Note: the PDK is modified. The flow below ran on IHP SG13G2 with a modified .lib file, in which the cells' delays, pin capacitances and power were randomly rescaled. The results are therefore not those of the original IHP SG13G2. The other PDK files (.lef, .gds, wire RC) are unchanged.

<file path="config.mk">
export PLATFORM = ihp-sg13g2
export DESIGN_NAME = led_sequencer
export DESIGN_NICKNAME = d
export VERILOG_FILES = /design/src/rtl/led_seq_pkg.sv /design/src/rtl/switch_debounce.sv /design/src/rtl/led_sequencer.sv
export SDC_FILE = /design/constraint.sdc
export NUM_CORES = 1
export LEC_CHECK = 0
export BUFFER_PORTS_ARGS = -buffer_cell sg13g2_buf_1
export CAP_MARGIN = 10
export CORE_ASPECT_RATIO = 0.9
export CORE_MARGIN = 20
export CORE_UTILIZATION = 30
export CTS_BUF_LIST = sg13g2_buf_8
export DETAILED_ROUTE_END_ITERATION = 8
export GPL_TIMING_DRIVEN = 0
export LIB_FILES = /design/modified/sg13g2_stdcell_typ_1p20V_25C.lib
export PLACE_DENSITY = 0.49
export SYNTH_ARGS = -nofsm -noshare
export SYNTH_HDL_FRONTEND = slang
export SYNTH_HIERARCHICAL = 1
export SYNTH_SLANG_ARGS = --single-unit
</file>
<file path="constraint.sdc">
create_clock -name i_clock -period 0.8 [get_ports i_clock]
set_clock_uncertainty 0.05 [all_clocks]
set_input_delay 0.08 -clock i_clock [delete_from_list [all_inputs] [get_ports i_clock]]
set_output_delay 0.08 -clock i_clock [all_outputs]
set_load 0.02 [all_outputs]
</file>
<file path="src/rtl/led_seq_pkg.sv">
// Shared definitions for the LED sequencer.
//   MODE_W     : width of the mode code
//   mode_e     : pattern modes (ROT_L, ROT_R, BOUNCE, FILL)
//   dir_e      : travel direction of the lit bit in BOUNCE mode
//   next_mode  : mode advance on a button press, wrapping FILL back to ROT_L
package led_seq_pkg;

    localparam int MODE_W = 2;

    typedef enum logic [MODE_W-1:0] {
        MODE_ROT_L  = 2'd0,
        MODE_ROT_R  = 2'd1,
        MODE_BOUNCE = 2'd2,
        MODE_FILL   = 2'd3
    } mode_e;

    typedef enum logic {
        DIR_LEFT  = 1'b0,
        DIR_RIGHT = 1'b1
    } dir_e;

    // Four modes fill the 2-bit code, so plain 2-bit addition wraps 3 -> 0.
    function automatic mode_e next_mode(input mode_e m);
        return mode_e'(m + 2'd1);
    endfunction

endpackage

</file>
<file path="src/rtl/switch_debounce.sv">
// Two-flop synchroniser followed by a persistence filter for a bouncing button.
//   i_clock           : system clock, rising edge
//   i_reset           : asynchronous active-high reset
//   i_switch          : raw asynchronous switch level
//   o_filtered_switch : debounced level, registered
// The filtered level flips only after the synchronised input has disagreed with
// it for DEBOUNCE_LIMIT consecutive cycles; one agreeing cycle restarts the count.
module switch_debounce
    import led_seq_pkg::*;
#(
    parameter int DEBOUNCE_LIMIT = 5000000
) (
    input  logic i_clock,
    input  logic i_reset,
    input  logic i_switch,
    output logic o_filtered_switch
);

    localparam int                CNT_W   = $clog2(DEBOUNCE_LIMIT);
    localparam logic [CNT_W-1:0] CNT_MAX = CNT_W'(DEBOUNCE_LIMIT - 1);

    logic             sync1_q;
    logic             sync2_q;
    logic [CNT_W-1:0] count_q;
    logic [CNT_W-1:0] count_d;
    logic             level_q;
    logic             level_d;

    // Persistence counter and filtered-level next state.
    always_comb begin
        count_d = count_q;
        level_d = level_q;
        if (sync2_q != level_q) begin
            // The cycle that reaches CNT_MAX is the DEBOUNCE_LIMIT-th disagreeing one.
            if (count_q == CNT_MAX) begin
                level_d = sync2_q;
                count_d = {CNT_W{1'b0}};
            end else begin
                count_d = count_q + CNT_W'(1);
            end
        end else begin
            count_d = {CNT_W{1'b0}};
        end
    end

    // Synchroniser, counter and filtered-level registers.
    always_ff @(posedge i_clock or posedge i_reset) begin
        if (i_reset) begin
            sync1_q <= 1'b0;
            sync2_q <= 1'b0;
            count_q <= {CNT_W{1'b0}};
            level_q <= 1'b0;
        end else begin
            sync1_q <= i_switch;
            sync2_q <= sync1_q;
            count_q <= count_d;
            level_q <= level_d;
        end
    end

    assign o_filtered_switch = level_q;

endmodule

</file>
<file path="src/rtl/led_sequencer.sv">
// Button-driven LED pattern sequencer.
//   i_clock  : system clock, rising edge
//   i_reset  : asynchronous active-high reset
//   i_switch : raw bouncing push-button, high = pressed
//   o_led    : registered LED pattern, bit 0 = LED0
//   o_mode   : registered mode code (0 ROT_L, 1 ROT_R, 2 BOUNCE, 3 FILL)
// A debounced press advances the mode and restarts the pattern at 1; between
// presses the pattern advances once every TICK_DIV cycles.
module led_sequencer
    import led_seq_pkg::*;
#(
    parameter int LED_COUNT      = 4,
    parameter int TICK_DIV       = 5000000,
    parameter int DEBOUNCE_LIMIT = 5000000
) (
    input  logic                 i_clock,
    input  logic                 i_reset,
    input  logic                 i_switch,
    output logic [LED_COUNT-1:0] o_led,
    output logic [MODE_W-1:0]    o_mode
);

    localparam int                   TICK_W   = $clog2(TICK_DIV);
    localparam logic [TICK_W-1:0]    TICK_MAX = TICK_W'(TICK_DIV - 1);
    localparam logic [LED_COUNT-1:0] LED_ONE  = LED_COUNT'(1);

    logic                 filtered_s;
    logic                 press_s;
    logic                 step_s;
    logic                 prev_level_q;
    logic [TICK_W-1:0]    tick_q;
    logic [TICK_W-1:0]    tick_d;
    logic [LED_COUNT-1:0] led_q;
    logic [LED_COUNT-1:0] led_d;
    mode_e                mode_q;
    mode_e                mode_d;
    dir_e                 dir_q;
    dir_e                 dir_d;

    // Shift-based rotates stay legal for a single LED, where they reduce to identity.
    function automatic logic [LED_COUNT-1:0] rot_left(input logic [LED_COUNT-1:0] v);
        return (v << 1) | (v >> (LED_COUNT - 1));
    endfunction

    function automatic logic [LED_COUNT-1:0] rot_right(input logic [LED_COUNT-1:0] v);
        return (v >> 1) | (v << (LED_COUNT - 1));
    endfunction

    switch_debounce #(
        .DEBOUNCE_LIMIT (DEBOUNCE_LIMIT)
    ) u_debounce (
        .i_clock           (i_clock),
        .i_reset           (i_reset),
        .i_switch          (i_switch),
        .o_filtered_switch (filtered_s)
    );

    // Rising edge of the debounced level is a press; release is ignored.
    assign press_s = filtered_s & ~prev_level_q;
    assign step_s  = (tick_q == TICK_MAX);

    // Next state for tick counter, mode, direction and pattern.
    always_comb begin
        tick_d = tick_q + TICK_W'(1);
        led_d  = led_q;
        mode_d = mode_q;
        dir_d  = dir_q;
        if (press_s) begin
            // A press swallows any coincident step and restarts the step period.
            tick_d = {TICK_W{1'b0}};
            mode_d = next_mode(mode_q);
            led_d  = LED_ONE;
            dir_d  = DIR_LEFT;
        end else if (step_s) begin
            tick_d = {TICK_W{1'b0}};
            case (mode_q)
                MODE_ROT_L: led_d = rot_left(led_q);
                MODE_ROT_R: led_d = rot_right(led_q);
                MODE_BOUNCE: begin
                    if (LED_COUNT == 1) begin
                        led_d = LED_ONE;
                    end else if (dir_q == DIR_LEFT) begin
                        // Reverse from the top end so it stays lit for just one step.
                        if (led_q[LED_COUNT-1]) begin
                            led_d = led_q >> 1;
                            dir_d = DIR_RIGHT;
                        end else begin
                            led_d = led_q << 1;
                        end
                    end else begin
                        if (led_q[0]) begin
                            led_d = led_q << 1;
                            dir_d = DIR_LEFT;
                        end else begin
                            led_d = led_q >> 1;
                        end
                    end
                end
                MODE_FILL: begin
                    if (&led_q) begin
                        led_d = {LED_COUNT{1'b0}};
                    end else begin
                        led_d = (led_q << 1) | LED_ONE;
                    end
                end
                default: led_d = LED_ONE;
            endcase
        end else begin
            led_d = led_q;
        end
    end

    // State registers; outputs come straight from these flops.
    always_ff @(posedge i_clock or posedge i_reset) begin
        if (i_reset) begin
            prev_level_q <= 1'b0;
            tick_q       <= {TICK_W{1'b0}};
            led_q        <= LED_ONE;
            mode_q       <= MODE_ROT_L;
            dir_q        <= DIR_LEFT;
        end else begin
            prev_level_q <= filtered_s;
            tick_q       <= tick_d;
            led_q        <= led_d;
            mode_q       <= mode_d;
            dir_q        <= dir_d;
        end
    end

    assign o_led  = led_q;
    assign o_mode = mode_q;

endmodule
</file>
<file path="ihp-sg13g2_excerpts/config.mk">
# Some lines of ihp-sg13g2/config.mk
# A value set with ?= is a default, which the design's own settings replace.
export DONT_USE_CELLS += \
sg13g2_lgcp_1 \
sg13g2_sighold \
sg13g2_slgcp_1 \
sg13g2_dfrbp_2
export CORE_MARGIN ?= 17.5
export PLACE_DENSITY ?= 0.65
export MIN_ROUTING_LAYER    ?= Metal2
export MAX_ROUTING_LAYER    ?= Metal5
</file>
<file path="ihp-sg13g2_excerpts/tech.lef">
# Some lines of ihp-sg13g2/lef/sg13g2_tech.lef
LAYER Metal2
  TYPE ROUTING ;
  DIRECTION VERTICAL ;
  PITCH 0.48 ;
  WIDTH 0.20 ;
END Metal2
LAYER Metal3
  TYPE ROUTING ;
  DIRECTION HORIZONTAL ;
  PITCH 0.42 ;
  WIDTH 0.20 ;
END Metal3
LAYER Metal4
  TYPE ROUTING ;
  DIRECTION VERTICAL ;
  PITCH 0.48 ;
  WIDTH 0.20 ;
END Metal4
LAYER Metal5
  TYPE ROUTING ;
  DIRECTION HORIZONTAL ;
  PITCH 0.42 ;
  WIDTH 0.20 ;
END Metal5
# Some lines of ihp-sg13g2/lef/sg13g2_stdcell.lef
SITE CoreSite
  CLASS CORE ;
  SIZE 0.48 BY 3.78 ;
END CoreSite
</file>
<file path="ihp-sg13g2_excerpts/setRC.tcl">
# Some lines of ihp-sg13g2/setRC.tcl
# kohm/um and pF/um, for estimates until the routed wires are extracted.
set_layer_rc -layer Metal2 -resistance 2.53519E-03 -capacitance 1.69121E-04
set_layer_rc -layer Metal3 -resistance 1.54329E-03 -capacitance 1.82832E-04
set_layer_rc -layer Metal4 -resistance 6.31424E-04 -capacitance 1.66454E-04
set_layer_rc -layer Metal5 -resistance 6.84051E-04 -capacitance 8.57431E-05
set_wire_rc -signal -resistance 2.07259E-03 -capacitance 1.73072E-04
set_wire_rc -clock -resistance 2.48603E-03 -capacitance 1.44812E-04
</file>
<file path="ihp-sg13g2_excerpts/modified/cells.lib">
/* modified .lib (not the original values) */
/* Excerpt of the modified library that the flow read. Cells: for some kinds of gate, the type with
   the most instances after synthesis (run 1). Some cells of the worst setup path after synthesis
   (run 1) are included. Delay tables are given for some arcs of that path, cut to the rows and
   columns near its slews and loads. Of an arc's conditions, only those that set its delay on the
   path are kept. The other tables are samples, cut to their first index points. Everything else is
   left out. */
/* /design/modified/sg13g2_stdcell_typ_1p20V_25C.lib (modified) */
library (sg13g2_stdcell_typ_1p20V_25C) {
  delay_model : table_lookup;
  capacitive_load_unit (1,pf);
  leakage_power_unit : "1pW";
  time_unit : "1ns";
  voltage_unit : "1V";
  input_threshold_pct_fall : 50;
  input_threshold_pct_rise : 50;
  nom_voltage : 1.2;
  output_threshold_pct_fall : 50;
  output_threshold_pct_rise : 50;
  slew_lower_threshold_pct_fall : 20;
  slew_lower_threshold_pct_rise : 20;
  slew_upper_threshold_pct_fall : 80;
  slew_upper_threshold_pct_rise : 80;
  power_lut_template (POWER_7x7ds1) {
    variable_1 : input_transition_time;
    variable_2 : total_output_net_capacitance;
  }
  lu_table_template (TIMING_DELAY_7x7ds1) {
    variable_1 : input_net_transition;
    variable_2 : total_output_net_capacitance;
  }
  power_lut_template (passive_POWER_7x1ds1) {
    variable_1 : input_transition_time;
  }
  cell (sg13g2_a21oi_1) {
    area : 9.072;
    cell_leakage_power : 93.8711;
    pin (Y) {
      direction : "output";
      function : "!((A1*A2)+B1)";
      timing () {
        related_pin : "A1";
        timing_sense : negative_unate;
        timing_type : combinational;
        cell_rise (TIMING_DELAY_7x7ds1) {
          index_1 ("0.0186, 0.0966");
          index_2 ("0.001, 0.0234");
          values ( \
            "0.0389355, 0.148323", \
            "0.0602977, 0.175264" \
          );
        }
      }
    }
    pin (A1) {
      direction : "input";
      capacitance : 0.0022303;
      rise_capacitance : 0.00220958;
      fall_capacitance : 0.00225102;
    }
    pin (A2) {
      direction : "input";
      capacitance : 0.00225662;
      rise_capacitance : 0.00229091;
      fall_capacitance : 0.00222234;
    }
    pin (B1) {
      direction : "input";
      capacitance : 0.00212993;
      rise_capacitance : 0.00218211;
      fall_capacitance : 0.00207776;
    }
  }
  cell (sg13g2_and2_1) {
    area : 9.072;
    cell_leakage_power : 72.9333;
    pin (X) {
      direction : "output";
      function : "(A*B)";
    }
    pin (A) {
      direction : "input";
      capacitance : 0.00195777;
      rise_capacitance : 0.00195916;
      fall_capacitance : 0.00195637;
    }
    pin (B) {
      direction : "input";
      capacitance : 0.00195281;
      rise_capacitance : 0.00199391;
      fall_capacitance : 0.00191171;
    }
  }
  cell (sg13g2_and4_1) {
    area : 14.5152;
    pin (X) {
      direction : "output";
      function : "(A*B*C*D)";
      timing () {
        related_pin : "D";
        timing_sense : positive_unate;
        timing_type : combinational;
        cell_rise (TIMING_DELAY_7x7ds1) {
          index_1 ("0.0186, 0.0966, 0.174");
          index_2 ("0.001, 0.0234");
          values ( \
            "0.099165, 0.157986", \
            "0.119009, 0.178102", \
            "0.133584, 0.19342" \
          );
        }
      }
    }
    pin (A) {
      direction : "input";
      capacitance : 0.00182472;
      rise_capacitance : 0.00181443;
      fall_capacitance : 0.00183502;
    }
    pin (B) {
      direction : "input";
      capacitance : 0.00192176;
      rise_capacitance : 0.0019483;
      fall_capacitance : 0.00189521;
    }
    pin (C) {
      direction : "input";
      capacitance : 0.00191822;
      rise_capacitance : 0.00195193;
      fall_capacitance : 0.00188451;
    }
    pin (D) {
      direction : "input";
      capacitance : 0.00192435;
      rise_capacitance : 0.00196532;
      fall_capacitance : 0.00188336;
    }
  }
  cell (sg13g2_buf_1) {
    area : 7.2576;
    cell_leakage_power : 56.2617;
    pin (X) {
      direction : "output";
      function : "A";
    }
    pin (A) {
      direction : "input";
      capacitance : 0.00169754;
      rise_capacitance : 0.00171955;
      fall_capacitance : 0.00167554;
    }
  }
  cell (sg13g2_buf_4) {
    area : 14.5152;
    pin (X) {
      direction : "output";
      function : "A";
      timing () {
        related_pin : "A";
        timing_sense : positive_unate;
        timing_type : combinational;
        cell_fall (TIMING_DELAY_7x7ds1) {
          index_1 ("0.0186, 0.0966");
          index_2 ("0.001, 0.0936");
          values ( \
            "0.0480823, 0.0975174", \
            "0.0768807, 0.127092" \
          );
        }
      }
    }
    pin (A) {
      direction : "input";
      capacitance : 0.00277661;
      rise_capacitance : 0.0028944;
      fall_capacitance : 0.00265883;
    }
  }
  cell (sg13g2_dfrbpq_1) {
    area : 48.9888;
    cell_leakage_power : 321.625;
    pin (Q) {
      direction : "output";
      function : "IQ";
      timing () {
        related_pin : "CLK";
        timing_sense : non_unate;
        timing_type : rising_edge;
        cell_rise (TIMING_DELAY_7x7ds1) {
          index_1 ("0.0186, 0.0966, 0.174");
          index_2 ("0.001, 0.0234");
          values ( \
            "0.115671, 0.163951", \
            "0.143473, 0.192179", \
            "0.162468, 0.211085" \
          );
        }
      }
    }
    pin (CLK) {
      direction : "input";
      capacitance : 0.00243732;
      rise_capacitance : 0.00261303;
      fall_capacitance : 0.00223232;
      internal_power () {
        rise_power (passive_POWER_7x1ds1) {
          index_1 ("0.0186, 0.0966");
          values ( \
            "0.0086165, 0.00831519" \
          );
        }
      }
    }
    pin (D) {
      direction : "input";
      capacitance : 0.00124927;
      rise_capacitance : 0.00124039;
      fall_capacitance : 0.00125815;
    }
    pin (RESET_B) {
      direction : "input";
      capacitance : 0.00447626;
      rise_capacitance : 0.004485;
      fall_capacitance : 0.00446897;
    }
    ff (IQ,IQN) {
      clear : "RESET_B'";
      clocked_on : "CLK";
      next_state : "D";
    }
  }
  cell (sg13g2_inv_1) {
    area : 5.4432;
    cell_leakage_power : 27.0914;
    pin (Y) {
      direction : "output";
      function : "!(A)";
      timing () {
        related_pin : "A";
        timing_sense : negative_unate;
        timing_type : combinational;
        cell_rise (TIMING_DELAY_7x7ds1) {
          index_1 ("0.0186, 0.0966");
          index_2 ("0.001, 0.0234, 0.039");
          values ( \
            "0.0242663, 0.100178, 0.151202", \
            "0.0470034, 0.150307, 0.203364" \
          );
        }
      }
    }
    pin (A) {
      direction : "input";
      capacitance : 0.00249468;
      rise_capacitance : 0.0025397;
      fall_capacitance : 0.00244967;
    }
  }
  cell (sg13g2_mux2_1) {
    area : 18.144;
    cell_leakage_power : 157.657;
    pin (X) {
      direction : "output";
      function : "(!S*A0)+(S*A1)";
      timing () {
        related_pin : "S";
        timing_sense : negative_unate;
        timing_type : combinational;
        when : "(A0 * !A1)";
        cell_fall (TIMING_DELAY_7x7ds1) {
          index_1 ("0.0186, 0.0966");
          index_2 ("0.001, 0.0234");
          values ( \
            "0.0956388, 0.141232", \
            "0.118674, 0.164218" \
          );
        }
      }
    }
    pin (A0) {
      direction : "input";
      capacitance : 0.00205761;
      rise_capacitance : 0.00208903;
      fall_capacitance : 0.00202618;
    }
    pin (A1) {
      direction : "input";
      capacitance : 0.00213461;
      rise_capacitance : 0.00216591;
      fall_capacitance : 0.00210332;
    }
    pin (S) {
      direction : "input";
      capacitance : 0.00373723;
      rise_capacitance : 0.00377148;
      fall_capacitance : 0.00370298;
    }
  }
  cell (sg13g2_nand2_1) {
    area : 7.2576;
    cell_leakage_power : 69.8712;
    pin (Y) {
      direction : "output";
      function : "!(A*B)";
    }
    pin (A) {
      direction : "input";
      capacitance : 0.00265506;
      rise_capacitance : 0.00269343;
      fall_capacitance : 0.00261668;
    }
    pin (B) {
      direction : "input";
      capacitance : 0.00273987;
      rise_capacitance : 0.00284835;
      fall_capacitance : 0.00263138;
    }
  }
  cell (sg13g2_nand4_1) {
    area : 10.8864;
    pin (Y) {
      direction : "output";
      function : "!(A*B*C*D)";
      timing () {
        related_pin : "B";
        timing_sense : negative_unate;
        timing_type : combinational;
        cell_fall (TIMING_DELAY_7x7ds1) {
          index_1 ("0.0186, 0.0966, 0.174");
          index_2 ("0.001, 0.0234, 0.039");
          values ( \
            "0.0470073, 0.164471, 0.245211", \
            "0.064089, 0.185609, 0.266745", \
            "0.0762538, 0.205653, 0.287386" \
          );
        }
      }
    }
    pin (A) {
      direction : "input";
      capacitance : 0.00264135;
      rise_capacitance : 0.00267027;
      fall_capacitance : 0.00261241;
    }
    pin (B) {
      direction : "input";
      capacitance : 0.00276951;
      rise_capacitance : 0.00285842;
      fall_capacitance : 0.00268059;
    }
    pin (C) {
      direction : "input";
      capacitance : 0.00278674;
      rise_capacitance : 0.00288735;
      fall_capacitance : 0.00268614;
    }
    pin (D) {
      direction : "input";
      capacitance : 0.00275939;
      rise_capacitance : 0.00287157;
      fall_capacitance : 0.00264723;
    }
  }
  cell (sg13g2_nor2_1) {
    area : 7.2576;
    cell_leakage_power : 58.0465;
    pin (Y) {
      direction : "output";
      function : "!(A+B)";
      internal_power () {
        related_pin : "B";
        rise_power (POWER_7x7ds1) {
          index_1 ("0.0186, 0.0966");
          index_2 ("0.001, 0.0234, 0.039");
          values ( \
            "0.00214703, 0.00254861, 0.00255102", \
            "0.00206685, 0.00230515, 0.00233929" \
          );
        }
      }
    }
    pin (A) {
      direction : "input";
      capacitance : 0.00206766;
      rise_capacitance : 0.00204828;
      fall_capacitance : 0.00208704;
    }
    pin (B) {
      direction : "input";
      capacitance : 0.00198496;
      rise_capacitance : 0.00203508;
      fall_capacitance : 0.00193483;
    }
  }
  cell (sg13g2_nor3_2) {
    area : 16.3296;
    pin (Y) {
      direction : "output";
      function : "!(A+B+C)";
      timing () {
        related_pin : "A";
        timing_sense : negative_unate;
        timing_type : combinational;
        cell_rise (TIMING_DELAY_7x7ds1) {
          index_1 ("0.0186, 0.0966, 0.174");
          index_2 ("0.001, 0.0468");
          values ( \
            "0.0516671, 0.20314", \
            "0.0702189, 0.223385", \
            "0.0812335, 0.23947" \
          );
        }
      }
    }
    pin (A) {
      direction : "input";
      capacitance : 0.00391659;
      rise_capacitance : 0.00387186;
      fall_capacitance : 0.00396132;
    }
    pin (B) {
      direction : "input";
      capacitance : 0.00391122;
      rise_capacitance : 0.0039101;
      fall_capacitance : 0.00391234;
    }
    pin (C) {
      direction : "input";
      capacitance : 0.00378886;
      rise_capacitance : 0.00390534;
      fall_capacitance : 0.00367237;
    }
  }
  cell (sg13g2_o21ai_1) {
    area : 9.072;
    cell_leakage_power : 75.984;
    pin (Y) {
      direction : "output";
      function : "!((A1+A2)*B1)";
      timing () {
        related_pin : "A1";
        timing_sense : negative_unate;
        timing_type : combinational;
        cell_rise (TIMING_DELAY_7x7ds1) {
          index_1 ("0.0186, 0.0966, 0.174");
          index_2 ("0.001, 0.0234, 0.039");
          values ( \
            "0.0782046, 0.261644, 0.387251", \
            "0.111558, 0.299557, 0.425496", \
            "0.133244, 0.332005, 0.458405" \
          );
        }
      }
    }
    pin (A1) {
      direction : "input";
      capacitance : 0.00259609;
      rise_capacitance : 0.00266742;
      fall_capacitance : 0.00252477;
    }
    pin (A2) {
      direction : "input";
      capacitance : 0.00257226;
      rise_capacitance : 0.00271621;
      fall_capacitance : 0.00242832;
    }
    pin (B1) {
      direction : "input";
      capacitance : 0.00247142;
      rise_capacitance : 0.00254071;
      fall_capacitance : 0.00240212;
    }
  }
  cell (sg13g2_or3_1) {
    area : 12.7008;
    cell_leakage_power : 99.9769;
    pin (X) {
      direction : "output";
      function : "(A+B+C)";
      timing () {
        related_pin : "A";
        timing_sense : positive_unate;
        timing_type : combinational;
        cell_rise (TIMING_DELAY_7x7ds1) {
          index_1 ("0.0186, 0.0966");
          index_2 ("0.001, 0.0234");
          values ( \
            "0.0451895, 0.0925379", \
            "0.0738094, 0.121434" \
          );
        }
      }
    }
    pin (A) {
      direction : "input";
      capacitance : 0.00262017;
      rise_capacitance : 0.00263086;
      fall_capacitance : 0.0026095;
    }
    pin (B) {
      direction : "input";
      capacitance : 0.00255291;
      rise_capacitance : 0.00259002;
      fall_capacitance : 0.00251579;
    }
    pin (C) {
      direction : "input";
      capacitance : 0.00242711;
      rise_capacitance : 0.00252438;
      fall_capacitance : 0.00232985;
    }
  }
  cell (sg13g2_xor2_1) {
    area : 14.5152;
    cell_leakage_power : 110.89;
    pin (X) {
      direction : "output";
      function : "(A^B)";
      timing () {
        related_pin : "A";
        timing_sense : non_unate;
        timing_type : combinational;
        cell_rise (TIMING_DELAY_7x7ds1) {
          index_1 ("0.0186, 0.0966");
          index_2 ("0.001, 0.0234");
          values ( \
            "0.0587262, 0.190667", \
            "0.0873396, 0.223767" \
          );
        }
      }
      internal_power () {
        related_pin : "B";
        rise_power (POWER_7x7ds1) {
          index_1 ("0.0186, 0.0966, 0.174");
          index_2 ("0.001, 0.0234, 0.039");
          values ( \
            "0.00846057, 0.00796204, 0.00770431", \
            "0.00763085, 0.00756475, 0.00739824", \
            "0.00744553, 0.00747075, 0.00734854" \
          );
        }
      }
    }
    pin (A) {
      direction : "input";
      capacitance : 0.0053431;
      rise_capacitance : 0.00540669;
      fall_capacitance : 0.0052795;
    }
    pin (B) {
      direction : "input";
      capacitance : 0.00477612;
      rise_capacitance : 0.0048516;
      fall_capacitance : 0.00470064;
    }
  }
}
</file>
(results with the modified .lib)
## Yosys cells after proc, flatten, opt, wreduce, memory -nomap -nowiden

Cells that the tools add are included.

| storage, ports and cells | value |
|---|---|
| register bits after elaboration | 57 |
| input bits | 3 |
| output and inout port bits | 6 |
| word-level logic and storage cells | 45 |

| operators by class | value |
|---|---|
| add/subtract/negate cells | 3 |
| equality and inequality tests | 6 |
| multiplexer cells | 17 |
| bitwise operators | 4 |
| reduce and logical (&&, ||, !) cells | 6 |

Operators by type and width:

| cell | number |
|---|---|
| 23-bit two-way mux | 4 |
| 23-bit by 1-bit adder with 23-bit output (second input constant) | 2 |
| 23-bit == test (second input constant) | 2 |
| 4-bit two-way mux | 6 |
| 4-bit case mux with 4 select lines | 1 |
| 1-bit two-way mux | 6 |
| 2-bit == test (second input constant) | 2 |
| 3-bit by 4-bit OR with 4-bit output | 1 |
| 4-bit by 1-bit OR with 4-bit output | 1 |
| 2-bit AND reduction | 2 |
| 4-bit AND reduction | 1 |
| 2-bit nonzero test | 2 |
| 2-bit by 1-bit adder with 2-bit output (second input constant) | 1 |
| 2-bit by 1-bit == test with 1-bit output (second input constant) | 1 |
| 2-bit zero test | 1 |
| 1-bit AND | 1 |
| 1-bit != test | 1 |
| 1-bit inverter | 1 |

## Depth between registers and ports, before layout

Gate-level depths: netlist (run 1).

| logic depth | value |
|---|---|
| depth after elaboration | 5 |
| mapped depth | 7 |
| gate-level depth less buffers | 5 |

## Hierarchy

Netlist (run 1), hierarchy kept.

By module, submodules not included:

| module | times used | cells each | area an instance (sq um) | sequential area each (sq um) |
|---|---|---|---|---|
| led_sequencer | 1 | 174 | 2933.8 | 1518.7 |
| switch_debounce | 1 | 141 | 2543.8 | 1273.7 |

## Worst setup path before layout (run 1)

Ideal clock, no wire load.

| timing path | value |
|---|---|
| path kind | flip-flop to flip-flop |
| from | register u_debounce.count_q[1] |
| to | register u_debounce.count_q[21] |
| library setup time | 87 ps |
| arrival time | 662 ps |
| required time | 663 ps |
| setup slack | 0 ps |
| cell stages (with the launch flop) | 8 |
| buffers on the path | 3 |
| clock period less this slack | 800 ps |
| path through | dfrbpq_1 -> and4_1 -> buf_8 -> nand4_1 -> buf_4 -> buf_16 -> nor3_2 -> mux2_1 |

| between the ends | value |
|---|---|
| word-level cells in the longest chain between the ends | 3 |
| elaborated cells on any way between the ends | 4 |
| those cells by class | 1 x add/sub; 1 x eq/ne; 2 x mux |

Ends and longest elaborated chain:

| element | line | source |
|---|---|---|
| start: declaration | switch_debounce.sv:24 | `logic [CNT_W-1:0] count_q;` |
| start signal: assignment | switch_debounce.sv:51 | `count_q <= {CNT_W{1'b0}};` |
| start signal: assignment | switch_debounce.sv:56 | `count_q <= count_d;` |
| 23-bit by 1-bit adder with 23-bit output / 23-bit == test (equally long branches) | switch_debounce.sv:39, switch_debounce.sv:35 |  |
| 23-bit two-way mux * | switch_debounce.sv:35 | `if (count_q == CNT_MAX) begin` |
| 23-bit two-way mux * | switch_debounce.sv:33 | `if (sync2_q != level_q) begin` |
| via u_debounce.count_d[21] | switch_debounce.sv:25 | `logic [CNT_W-1:0] count_d;` |

The timed path passes the listed nets; every way through them passes the cells marked *.
A chain may end at the register's enable or synchronous reset.

## Final worst setup path (run 1)

| timing path | value |
|---|---|
| from | register u_debounce.count_q[0] |
| to | register u_debounce.count_q[11] |

Same word-level chain as after synthesis.

## Cells and area after synthesis (run 1), for the excerpt's cell types

Instances and area:

| cell | number | area (sq um) |
|---|---|---|
| dfrbpq_1 | 57 | 2792.4 |
| nor2_1 | 42 | 304.8 |
| o21ai_1 | 24 | 217.7 |
| xor2_1 | 21 | 304.8 |
| nand2_1 | 20 | 145.2 |
| nand4_1 | 18 | 196.0 |
| a21oi_1 | 13 | 117.9 |
| inv_1 | 11 | 59.9 |
| or3_1 | 9 | 114.3 |
| and2_1 | 9 | 81.6 |
| buf_1 | 7 | 50.8 |
| and4_1 | 5 | 72.6 |
| mux2_1 | 4 | 72.6 |
| buf_4 | 3 | 43.5 |
| nor3_2 | 1 | 16.3 |
| other types (17) | 71 | 887.1 |
| total | 315 | 5477.6 |

## Slew, load and delay along the worst setup path after synthesis (run 1)

Ideal clock, no wire load.

| start of the path | value |
|---|---|
| path kind | flip-flop to flip-flop |
| launch clock arrival | 0.0000 ns |

Arcs:

| cell | arc | edges | input slew (ns) | load capacitance (pF) | arc delay (ns) |
|---|---|---|---|---|---|
| dfrbpq_1 | CLK -> Q | rise -> rise | 0.0000 | 0.0124 | 0.1336 |
| and4_1 | D -> X | rise -> rise | 0.0451 | 0.0065 | 0.1205 |
| buf_8 | A -> X | rise -> rise | 0.0373 | 0.0273 | 0.0580 |
| nand4_1 | B -> Y | rise -> fall | 0.0215 | 0.0027 | 0.0564 |
| buf_4 | A -> X | fall -> fall | 0.0455 | 0.0277 | 0.0724 |
| buf_16 | A -> X | fall -> fall | 0.0282 | 0.0281 | 0.0558 |
| nor3_2 | A -> Y | fall -> rise | 0.0166 | 0.0038 | 0.0604 |
| mux2_1 | S -> X | rise -> fall | 0.0497 | 0.0013 | 0.1053 |

| at the end point | value |
|---|---|
| arrival time | 0.6622 ns |
| required time | 0.6626 ns |
| setup slack | 0.0004 ns |

(results with the modified .lib)
==> impl_metrics.json, run 1 <==
{
  "slowest_delay_ns": 0.15,
  "n_fill_cell": 1124,
  "r2r_slack_ns": -0.03,
  "clk_latency_ns": 0.15,
  "multi_input_area_um2": 2490,
  "cts_tree": "done",
  "hp-class": "flip-flop to flip-flop",
  "die_h_um": 168,
  "cts_buffers": 17,
  "cp-startpoint": "u_debounce/count_q[0]$_DFF_PP0_",
  "n_antenna_cell": 0,
  "tightest_slew_ns": 0.177,
  "gp_congestion": 0.466,
  "area.growth.synth_to_final_pct": 22.2,
  "path_clk_slew_ns": 0.02,
  "first_pass_iters": 4,
  "worst-path-buf-inv": 4,
  "crit_type": "flip-flop to flip-flop",
  "ir_worst_vdd_v": 0.0158,
  "register_area_um2": 2820,
  "post-route-period-util": 1.04,
  "die_w_um": 182,
  "overflow": 0,
  "dr_wl_metal4_um": 141,
  "rows": 33,
  "die_area_um2": 30700,
  "fanout_violations": 1,
  "num_vias": 2461,
  "wl_metal3_mm": 3.94,
  "start_kind": "flip-flop",
  "critPathSlowestCell": "and4_2",
  "status": "complete, but fails checks",
  "crit_arrival_ns": 0.84,
  "syn_area_um2": 5480,
  "final_util": 0.378,
  "post-route-min-period_ns": 0.830,
  "antenna_found_initial": 0,
  "clock_path_buffers": 2,
  "ys_seq_elements": 57,
  "grt_pass1_wl_mm": 14.8,
  "cp-end-kind": "flip-flop",
  "p_leak_nw": 333,
  "violations": "max-fanout violations, negative setup slack",
  "coreArea_um2": 17700,
  "ys.warnings.count": 4,
  "grt_pass1_vias": 2481,
  "nWellTaps": 0,
  "wl_per_cell_um": 22.8,
  "final_nets": 401,
  "path_max_fanout": 4,
  "max_cap_viol_count": 0,
  "slew_violations": 0,
  "drt_wl_total_mm": 9.19,
  "crit_path_cell_trace": "and4_2, nand4_1, buf_4, buf_16, buf_8, buf_8, or3_1, a21oi_1",
  "grt_usage": 0.0423,
  "dp_slack_ns": -0.293,
  "synth_cells": 315,
  "seq_area_frac_synth": 0.510,
  "hold_viol": 0,
  "setup_violations": 20,
  "relSlewSlack": 0.930,
  "start_util": 0.309,
  "power_w": 0.00498,
  "synth_cell_types": 32,
  "drive_above_1_share": 0.228,
  "portBuffers": 8,
  "root_buffer": "buf_8",
  "cpMostUsedCell": "buf_8",
  "drtAntennaViolNets": 0,
  "drt_iter0_markers": 105,
  "critPathCapture": "u_debounce/count_q[11]$_DFF_PP0_",
  "rsz0062_at_grt": "yes",
  "dp_hpwl_mm": 6.00,
  "boundaryPins": 9,
  "r2r_start": "u_debounce/count_q[0]$_DFF_PP0_",
  "drt-metal2-wl_mm": 5.10,
  "r2r-end": "u_debounce/count_q[11]$_DFF_PP0_",
  "grt_max_degree": 17,
  "crit_family": "simple AND/OR/NAND/NOR gates",
  "routed.top_layer": "Metal5",
  "avgViaCountPerCell": 6.11,
  "syn_nets": 318,
  "syn_area_per_cell_um2": 17.4,
  "htreeDepth": 4,
  "setup_slack_ns": -0.0296,
  "route.detailed.drc": 0,
  "crit_cells": 8,
  "clock-sinks": 57,
  "power.density_nw_per_um2": 744,
  "ff2ff_path_depth": 8,
  "cp_data_required_time_ns": 0.81,
  "fmax_mhz": 1210
}
cells by family after synthesis:
kind of cell	Yosys count	synth area share
and+or+nand+nor	147	0.249
muxes	4	0.0132
DFF	57	0.510
AOI/OAI and AO/OA	44	0.0778
buffers and inverters	28	0.0570
xor gates and xnor gates	35	0.0927
metrics by stage:
stage | setup TNS, ns | std cells | hold WS (ns) | area, um^2
floorplan | 0 | 315 | 0.0539 | 5480
global placement | -7.54 | 323 | 0.0847 | 5540
detailed placement | -5.30 | 339 | 0.0849 | 5650
CTS | -0.620 | 394 | 0.0887 | 6560
global route | -1.56 | 403 | 0.0917 | 6690
finish | -0.235 | 403 | 0.0887 | 6690
per-layer routing:
metal   vias to the layer above  global-route usage
Metal3                       36              0.0674
Metal2                     1118               0.106
Metal5                        -                   0
Metal1                     1305                   -
Metal4                        2            0.000441
area by class of cell:
type / count / area share
Sequential cell: 57 / 0.422
Inverter: 11 / 0.00949
Clock inverter: 7 / 0.00569
Buffer: 13 / 0.0304
Timing Repair Buffer: 68 / 0.101
Clock buffer: 17 / 0.0599
Multi-Input combinational cell: 230 / 0.372
state kept, by name (all words and copies together) (netlist names):
signal and flops:
tick_q 23, dir_q 1, u_debounce/count_q 23, prev_level_q 1, o_mode 2, o_led 4, u_debounce/sync1_q 1, u_debounce/o_filtered_switch 1
u_debounce/sync2_q 1
timing repair:
action,in CTS,in global routing
hold endpoints to repair,1,0
pin swaps,42,25
resized for setup,48,27
setup endpoints to repair,46,41
setup buffers,31,15
hold buffers,1,0
worst min-delay path by stage:
stage / from / endpoint / slack (ns) / cells past startpoint
6_report: u_debounce/sync1_q$_DFF_PP0_ / u_debounce/sync2_q$_DFF_PP0_ / 0.09 / 0
5_1_grt: u_debounce/sync1_q$_DFF_PP0_ / u_debounce/sync2_q$_DFF_PP0_ / 0.09 / 0
4_1_cts: u_debounce/sync1_q$_DFF_PP0_ / u_debounce/sync2_q$_DFF_PP0_ / 0.09 / 0
3_5_place_dp: u_debounce/sync1_q$_DFF_PP0_ / u_debounce/sync2_q$_DFF_PP0_ / 0.08 / 0
3_3_place_gp: u_debounce/sync1_q$_DFF_PP0_ / u_debounce/sync2_q$_DFF_PP0_ / 0.08 / 0
2_1_floorplan: i_switch / u_debounce/sync1_q$_DFF_PP0_ / 0.05 / 0
synthesized netlist by cell type:
cell type	instances	area [um^2]
buf_1	7	50.8
nor2_2	1	10.9
nand2_1	20	145
buf_2	2	18.1
nor3_1	6	54.4
dfrbpq_1	57	2790
xnor2_1	14	203
xor2_1	21	305
buf_4	3	43.5
nor2b_1	7	63.5
or3_1	9	114
buf_16	1	45.4
and3_2	1	12.7
nor3_2	1	16.3
nor4_1	4	43.5
a221oi_1	2	29.0
or2_1	1	9.07
and3_1	6	76.2
and4_1	5	72.6
a21oi_1	13	118
buf_8	4	94.3
or4_1	2	29.0
nor2_1	42	305
nand2b_1	1	9.07
a21oi_2	2	29.0
nand3_1	14	127
and2_1	9	81.6
nand4_1	18	196
a22oi_1	3	32.5
o21ai_1	24	218
mux2_1	4	72.6
inv_1	11	59.9
power by group:
| part | switching [W] | internal [W] |
|---|---|---|
| sequential | 0.00000551 | 0.00302 |
| clock | 0.000745 | 0.00112 |
| combinational | 0.0000598 | 0.0000231 |
| total | 0.000811 | 0.00417 |
worst register-to-register path: cells and delay by family, from the launching register on:
kind / cells / stage delay, ns
flip-flops: 1 / 0.13
AND/OR/NAND/NOR: 3 / 0.29
buffers and inverters: 4 / 0.22
AO/OA/AOI/OAI: 1 / 0.05
cell usage in the layout, fill, tap and decap left out:
| cell type | instances |
|---|---|
| and4_2 | 2 |
| or2_1 | 1 |
| a221oi_1 | 2 |
| xor2_1 | 21 |
| inv_1 | 16 |
| and3_2 | 1 |
| and2_1 | 8 |
| mux2_1 | 4 |
| dfrbpq_2 | 17 |
| nor4_2 | 3 |
| a21oi_1 | 10 |
| nor2_1 | 30 |
| buf_4 | 8 |
| a22oi_1 | 3 |
| buf_2 | 8 |
| nor2_2 | 13 |
| or3_1 | 9 |
| nand2b_1 | 1 |
| nand4_1 | 18 |
| buf_1 | 54 |
| nor4_1 | 1 |
| nor2b_2 | 2 |
| and4_1 | 3 |
| xnor2_1 | 14 |
| nand2_2 | 1 |
| and2_2 | 1 |
| o21ai_1 | 24 |
| or4_1 | 2 |
| nand2_1 | 19 |
| nand3_1 | 14 |
| buf_16 | 2 |
| dlygate4sd3_1 | 1 |
| a21oi_2 | 5 |
| nor3_1 | 5 |
| nor3_2 | 2 |
| inv_2 | 2 |
| nor2b_1 | 5 |
| buf_8 | 25 |
| dfrbpq_1 | 40 |
| and3_1 | 6 |
Power figures use the tool's default switching activity.
==> run 2: changes to the inputs <==
--- a/config.mk
+++ b/config.mk
@@ -15,6 +15,7 @@
 export GPL_TIMING_DRIVEN = 0
 export LIB_FILES = /design/modified/sg13g2_stdcell_typ_1p20V_25C.lib
 export PLACE_DENSITY = 0.49
+export REMOVE_ABC_BUFFERS = 1
 export SYNTH_ARGS = -nofsm -noshare
 export SYNTH_HDL_FRONTEND = slang
 export SYNTH_HIERARCHICAL = 1
(results with the modified .lib)
==> impl_metrics.json, run 2 (synthesized netlist as in run 1, its figures left out) <==
{
  "setup_violations": 26,
  "drtAntennaViolNets": 0,
  "clock-sinks": 57,
  "start_kind": "flip-flop",
  "placed_cells": 327,
  "path_max_fanout": 8,
  "drive_above_1_share": 0.217,
  "grt_usage": 0.0442,
  "hp-class": "flip-flop to flip-flop",
  "violations": "max-fanout violations, negative setup slack",
  "p_int_w": 0.00416,
  "clk_latency_ns": 0.15,
  "grt_pass1_vias": 2515,
  "cts_buffers": 17,
  "final_cells": 396,
  "dp_hpwl_mm": 6.02,
  "wl_metal3_mm": 4.08,
  "placed_cell_area_um2": 5440,
  "slew_violations": 0,
  "root_buffer": "buf_8",
  "crit_type": "flip-flop to flip-flop",
  "clock_path_buffers": 2,
  "clkPwrFrac": 0.376,
  "layout_common_cells": "buf_1, dfrbpq_1, nor2_1",
  "final_nets": 394,
  "crit_path_cell_trace": "and4_2, nand4_1, buf_2, o21ai_1, buf_4, nor2_2",
  "htreeDepth": 4,
  "cp_data_required_time_ns": 0.81,
  "worst-path-buf-inv": 2,
  "avgViaCountPerCell": 6.16,
  "coreArea_um2": 17700,
  "nWellTaps": 0,
  "dr_wl_metal4_um": 107,
  "p_sw_frac": 0.164,
  "seq_power_share": 0.606,
  "path_clk_slew_ns": 0.02,
  "die_area_um2": 30700,
  "drt_wl_total_mm": 9.54,
  "max_cap_viol_count": 0,
  "power.density_nw_per_um2": 767,
  "fanout_violations": 1,
  "combPwrFrac": 0.017,
  "p_leak_nw": 336,
  "critPathSlowestCell": "dfrbpq_2",
  "die_w_um": 182,
  "drt-metal2-wl_mm": 5.34,
  "drt_iter0_markers": 61,
  "start_util": 0.309,
  "setup_slack_ns": -0.0720,
  "overflow": 0,
  "area.growth.synth_to_final_pct": 18.6,
  "die_h_um": 168,
  "post-route-min-period_ns": 0.872,
  "relSlewSlack": 0.929,
  "rows": 33,
  "post-route-period-util": 1.09,
  "crit_family": "simple AND/OR/NAND/NOR gates",
  "num_vias": 2441,
  "boundaryPins": 9,
  "route.detailed.drc": 0,
  "hold_viol": 0,
  "tightest_slew_ns": 0.178,
  "grt_pass1_wl_mm": 15.4,
  "wl_per_cell_um": 24.1,
  "gp_congestion": 0.453,
  "final_util": 0.367,
  "cp-end-kind": "flip-flop",
  "cts_tree": "done",
  "portBuffers": 8,
  "first_pass_iters": 4,
  "slowest_delay_ns": 0.14,
  "fmax_mhz": 1150,
  "grt_max_degree": 17,
  "antenna_found_initial": 0,
  "fin_area_um2": 6500,
  "crit_arrival_ns": 0.89,
  "power_switching_w": 0.000819,
  "status": "complete, but fails checks",
  "n_antenna_cell": 0,
  "ir_worst_vdd_v": 0.0125,
  "rsz0062_at_grt": "yes",
  "mostFrequentLayoutCell": "buf_1"
}
[run 2: power by group through the flow]
stage          Clock, W  Combinational [W]  Sequential, W
2_1_floorplan         0          0.0000399        0.00304
3_3_place_gp          0          0.0000589        0.00304
3_5_place_dp          0          0.0000722        0.00304
4_1_cts         0.00192          0.0000868        0.00302
5_1_grt         0.00205          0.0000977        0.00302
6_report        0.00188          0.0000858        0.00302
[run 2: timing repair]
action,4_1_cts,5_1_grt
gates resized for setup,46,29
setup buffers,34,15
endpoints found under the setup margin,37,38
pin swaps,27,26
hold buffers,1,0
hold endpoints to repair,1,0
[run 2: worst paths after layout]
path,depth (start not counted),slack (ns),from,end
max,6,-0.07,tick_q[2]$_DFF_PP0_,tick_q[18]$_DFF_PP0_
min,0,0.09,u_debounce/sync1_q$_DFF_PP0_,u_debounce/sync2_q$_DFF_PP0_
max reg2reg,6,-0.07,tick_q[2]$_DFF_PP0_,tick_q[18]$_DFF_PP0_
min reg2reg,0,0.09,u_debounce/sync1_q$_DFF_PP0_,u_debounce/sync2_q$_DFF_PP0_
max in group asynchronous,5,0.13,i_reset,tick_q[8]$_DFF_PP0_
min in group asynchronous,3,0.16,i_reset,tick_q[6]$_DFF_PP0_
[run 2: routing by layer]
layer   global-route usage  up-vias  part of all wire
Metal5                   0        -           0.00073
Metal4                   0        2             0.011
Metal3              0.0703       31              0.43
Metal2               0.111     1118              0.56
Metal1                   -     1290                 -
[run 2: area by class of cell]
class | count | area [um^2]
clock buffer | 17 | 401
timing repair buffer | 74 | 666
inverter | 11 | 59.9
fill | 1136 | 11200
clock inverter | 7 | 38.1
sequential | 57 | 2820
multi-input combinational | 230 | 2510
[run 2: worst reg2reg max path, stage by stage, from the launching register on]
cell and delay, ns:
dfrbpq_2 0.14, and4_2 0.14, nand4_1 0.09, buf_2 0.08, o21ai_1 0.13, buf_4 0.13, nor2_2 0.03
[run 2: through the flow]
stage	hold slack [ns]	setup slack, ns	TNS [ns]	total power (W)
floorplan	0.0539	-0.196	-2.72	0.00308
global placement	0.0852	-0.464	-27.27	0.00310
detailed placement	0.0849	-0.350	-7.91	0.00311
CTS	0.0905	-0.0389	-0.414	0.00503
global route	0.0931	-0.111	-2.56	0.00517
finish	0.0891	-0.0720	-1.11	0.00498
==> run 3: changes to the inputs <==
--- a/config.mk
+++ b/config.mk
@@ -14,7 +14,7 @@
 export DETAILED_ROUTE_END_ITERATION = 8
 export GPL_TIMING_DRIVEN = 0
 export LIB_FILES = /design/modified/sg13g2_stdcell_typ_1p20V_25C.lib
-export PLACE_DENSITY = 0.49
+export PLACE_DENSITY = 0.47
 export REMOVE_ABC_BUFFERS = 1
 export SYNTH_ARGS = -nofsm -noshare
 export SYNTH_HDL_FRONTEND = slang
==> constraint.sdc (replaced) <==
create_clock -name i_clock -period 1 [get_ports i_clock]
set_clock_uncertainty 0.05 [all_clocks]
set_input_delay 0.1 -clock i_clock [delete_from_list [all_inputs] [get_ports i_clock]]
set_output_delay 0.1 -clock i_clock [all_outputs]
set_load 0.02 [all_outputs]
(results with the modified .lib)
==> impl_metrics.json, run 3 (synthesized netlist as in run 1, its figures left out) <==
{
  "nWellTaps": 0,
  "grt_usage": 0.0408,
  "violations": "max-fanout violations",
  "p_leak_nw": 344,
  "crit_arrival_ns": 0.96,
  "htreeDepth": 4,
  "final_nets": 360,
  "grt_max_degree": 17,
  "root_buffer": "buf_8",
  "fanout_violations": 1,
  "n_antenna_cell": 0,
  "start_util": 0.309,
  "post-route-period-util": 0.951,
  "crit_type": "flip-flop to flip-flop",
  "die_area_um2": 30700,
  "dp_hpwl_mm": 6.07,
  "rows": 33,
  "portBuffers": 8,
  "hold_viol": 0,
  "first_pass_iters": 4,
  "status": "complete, but fails checks",
  "slew_violations": 0,
  "clk_latency_ns": 0.15,
  "setup_violations": 0,
  "layout_common_cells": "dfrbpq_1, nor2_1, buf_1",
  "dp_slack_ns": -0.159,
  "avgViaCountPerCell": 6.30,
  "drt_iter0_markers": 60,
  "die_h_um": 168,
  "cts_buffers": 17,
  "setup_slack_ns": 0.0494,
  "route.detailed.drc": 0,
  "fin_area_um2": 6010,
  "mostFrequentLayoutCell": "dfrbpq_1",
  "placed_cell_area_um2": 5440,
  "grt_pass1_vias": 2412,
  "wl_per_cell_um": 24.1,
  "drt_wl_total_mm": 8.73,
  "cp-end-kind": "flip-flop",
  "cp_data_required_time_ns": 1.01,
  "start_kind": "flip-flop",
  "path_max_fanout": 8,
  "overflow": 0,
  "num_vias": 2281,
  "grt_pass1_wl_mm": 14.3,
  "fmax_mhz": 1050,
  "drive_above_1_share": 0.0856,
  "max_cap_viol_count": 0,
  "power.density_nw_per_um2": 661,
  "rsz0062_at_grt": "no",
  "n_fill_cell": 1166,
  "clock-sinks": 57,
  "drtAntennaViolNets": 0,
  "power_w": 0.00397,
  "coreArea_um2": 17700,
  "hp-class": "flip-flop to flip-flop",
  "gp_congestion": 0.455,
  "tightest_slew_ns": 0.208,
  "area.growth.synth_to_final_pct": 9.64,
  "path_clk_slew_ns": 0.02,
  "boundaryPins": 9,
  "clock_path_buffers": 2,
  "post-route-min-period_ns": 0.951,
  "die_w_um": 182,
  "final.setup.tns_ns": 0,
  "antenna_found_initial": 0,
  "ir_worst_vdd_v": 0.0130,
  "cts_tree": "done",
  "relSlewSlack": 0.917
}
## run 3: cell count changes in the layout (fill, tap and decap cells not counted), moves of 6 or more
| cell | delta |
|---|---|
| a21oi_1 | +7 |
| a21oi_2 | -7 |
| buf_1 | -21 |
| buf_2 | -6 |
| dfrbpq_1 | +12 |
| dfrbpq_2 | -12 |
| nor2_1 | +13 |
| nor2_2 | -13 |
## run 3: layout make-up
| class | count | area [um^2] | area share |
|---|---|---|---|
| Sequential cell | 57 | 2790 | 0.465 |
| Multi-Input combinational cell | 230 | 2370 | 0.395 |
| Clock buffer | 17 | 401 | 0.0668 |
| Timing Repair Buffer | 40 | 339 | 0.0565 |
| Inverter | 11 | 59.9 | 0.00997 |
| Clock inverter | 7 | 38.1 | 0.00634 |
## run 3: stage by stage
stage          instances  hold slack, ns  utilization
2_1_floorplan        298          0.0739            -
4_1_cts              360          0.0924        0.337
5_1_grt              362          0.0960        0.339
3_3_place_gp         306          0.0855        0.298
3_5_place_dp         327          0.0876        0.307
6_report             362          0.0907        0.339
## run 3: metal layers
metal   up-vias  track usage  wire [um]
Metal3       34       0.0666       3840
Metal4        0            0        150
Metal1     1219            -          -
Metal5        -            0          0
Metal2     1028        0.101       4740
## run 3: worst paths after layout
check | endpoint | from | depth (start not counted) | slack (ns)
worst max-delay path | u_debounce/count_q[19]$_DFF_PP0_ | u_debounce/count_q[0]$_DFF_PP0_ | 7 | 0.05
worst max register to register | u_debounce/count_q[19]$_DFF_PP0_ | u_debounce/count_q[0]$_DFF_PP0_ | 7 | 0.05
min in group asynchronous | u_debounce/count_q[6]$_DFF_PP0_ | i_reset | 4 | 0.27
worst min-delay path | u_debounce/sync2_q$_DFF_PP0_ | u_debounce/sync1_q$_DFF_PP0_ | 0 | 0.09
worst min register to register | u_debounce/sync2_q$_DFF_PP0_ | u_debounce/sync1_q$_DFF_PP0_ | 0 | 0.09
max in group asynchronous | tick_q[12]$_DFF_PP0_ | i_reset | 4 | 0.55
## run 3: critical path, cell delays in order, from the launching register on
cell	delay, ns
dfrbpq_2	0.15
and4_1	0.13
buf_4	0.09
nand4_1	0.11
buf_8	0.08
buf_4	0.07
o21ai_1	0.13
a21oi_2	0.06
## run 3: what timing repair did
item | CTS | global route
resized for setup | 4 | 5
gates cloned | 0 | 0
endpoints found under the hold margin | 1 | 0
hold buffers | 1 | 0
endpoints found under the setup margin | 21 | 13
pin swaps | 5 | 4
setup buffers | 8 | 2
## run 3: report_power, final
| group | internal, W | switching (W) |
|---|---|---|
| registers | 0.00241 | 0.00000668 |
| clock network | 0.000898 | 0.000594 |
| logic | 0.0000157 | 0.0000426 |
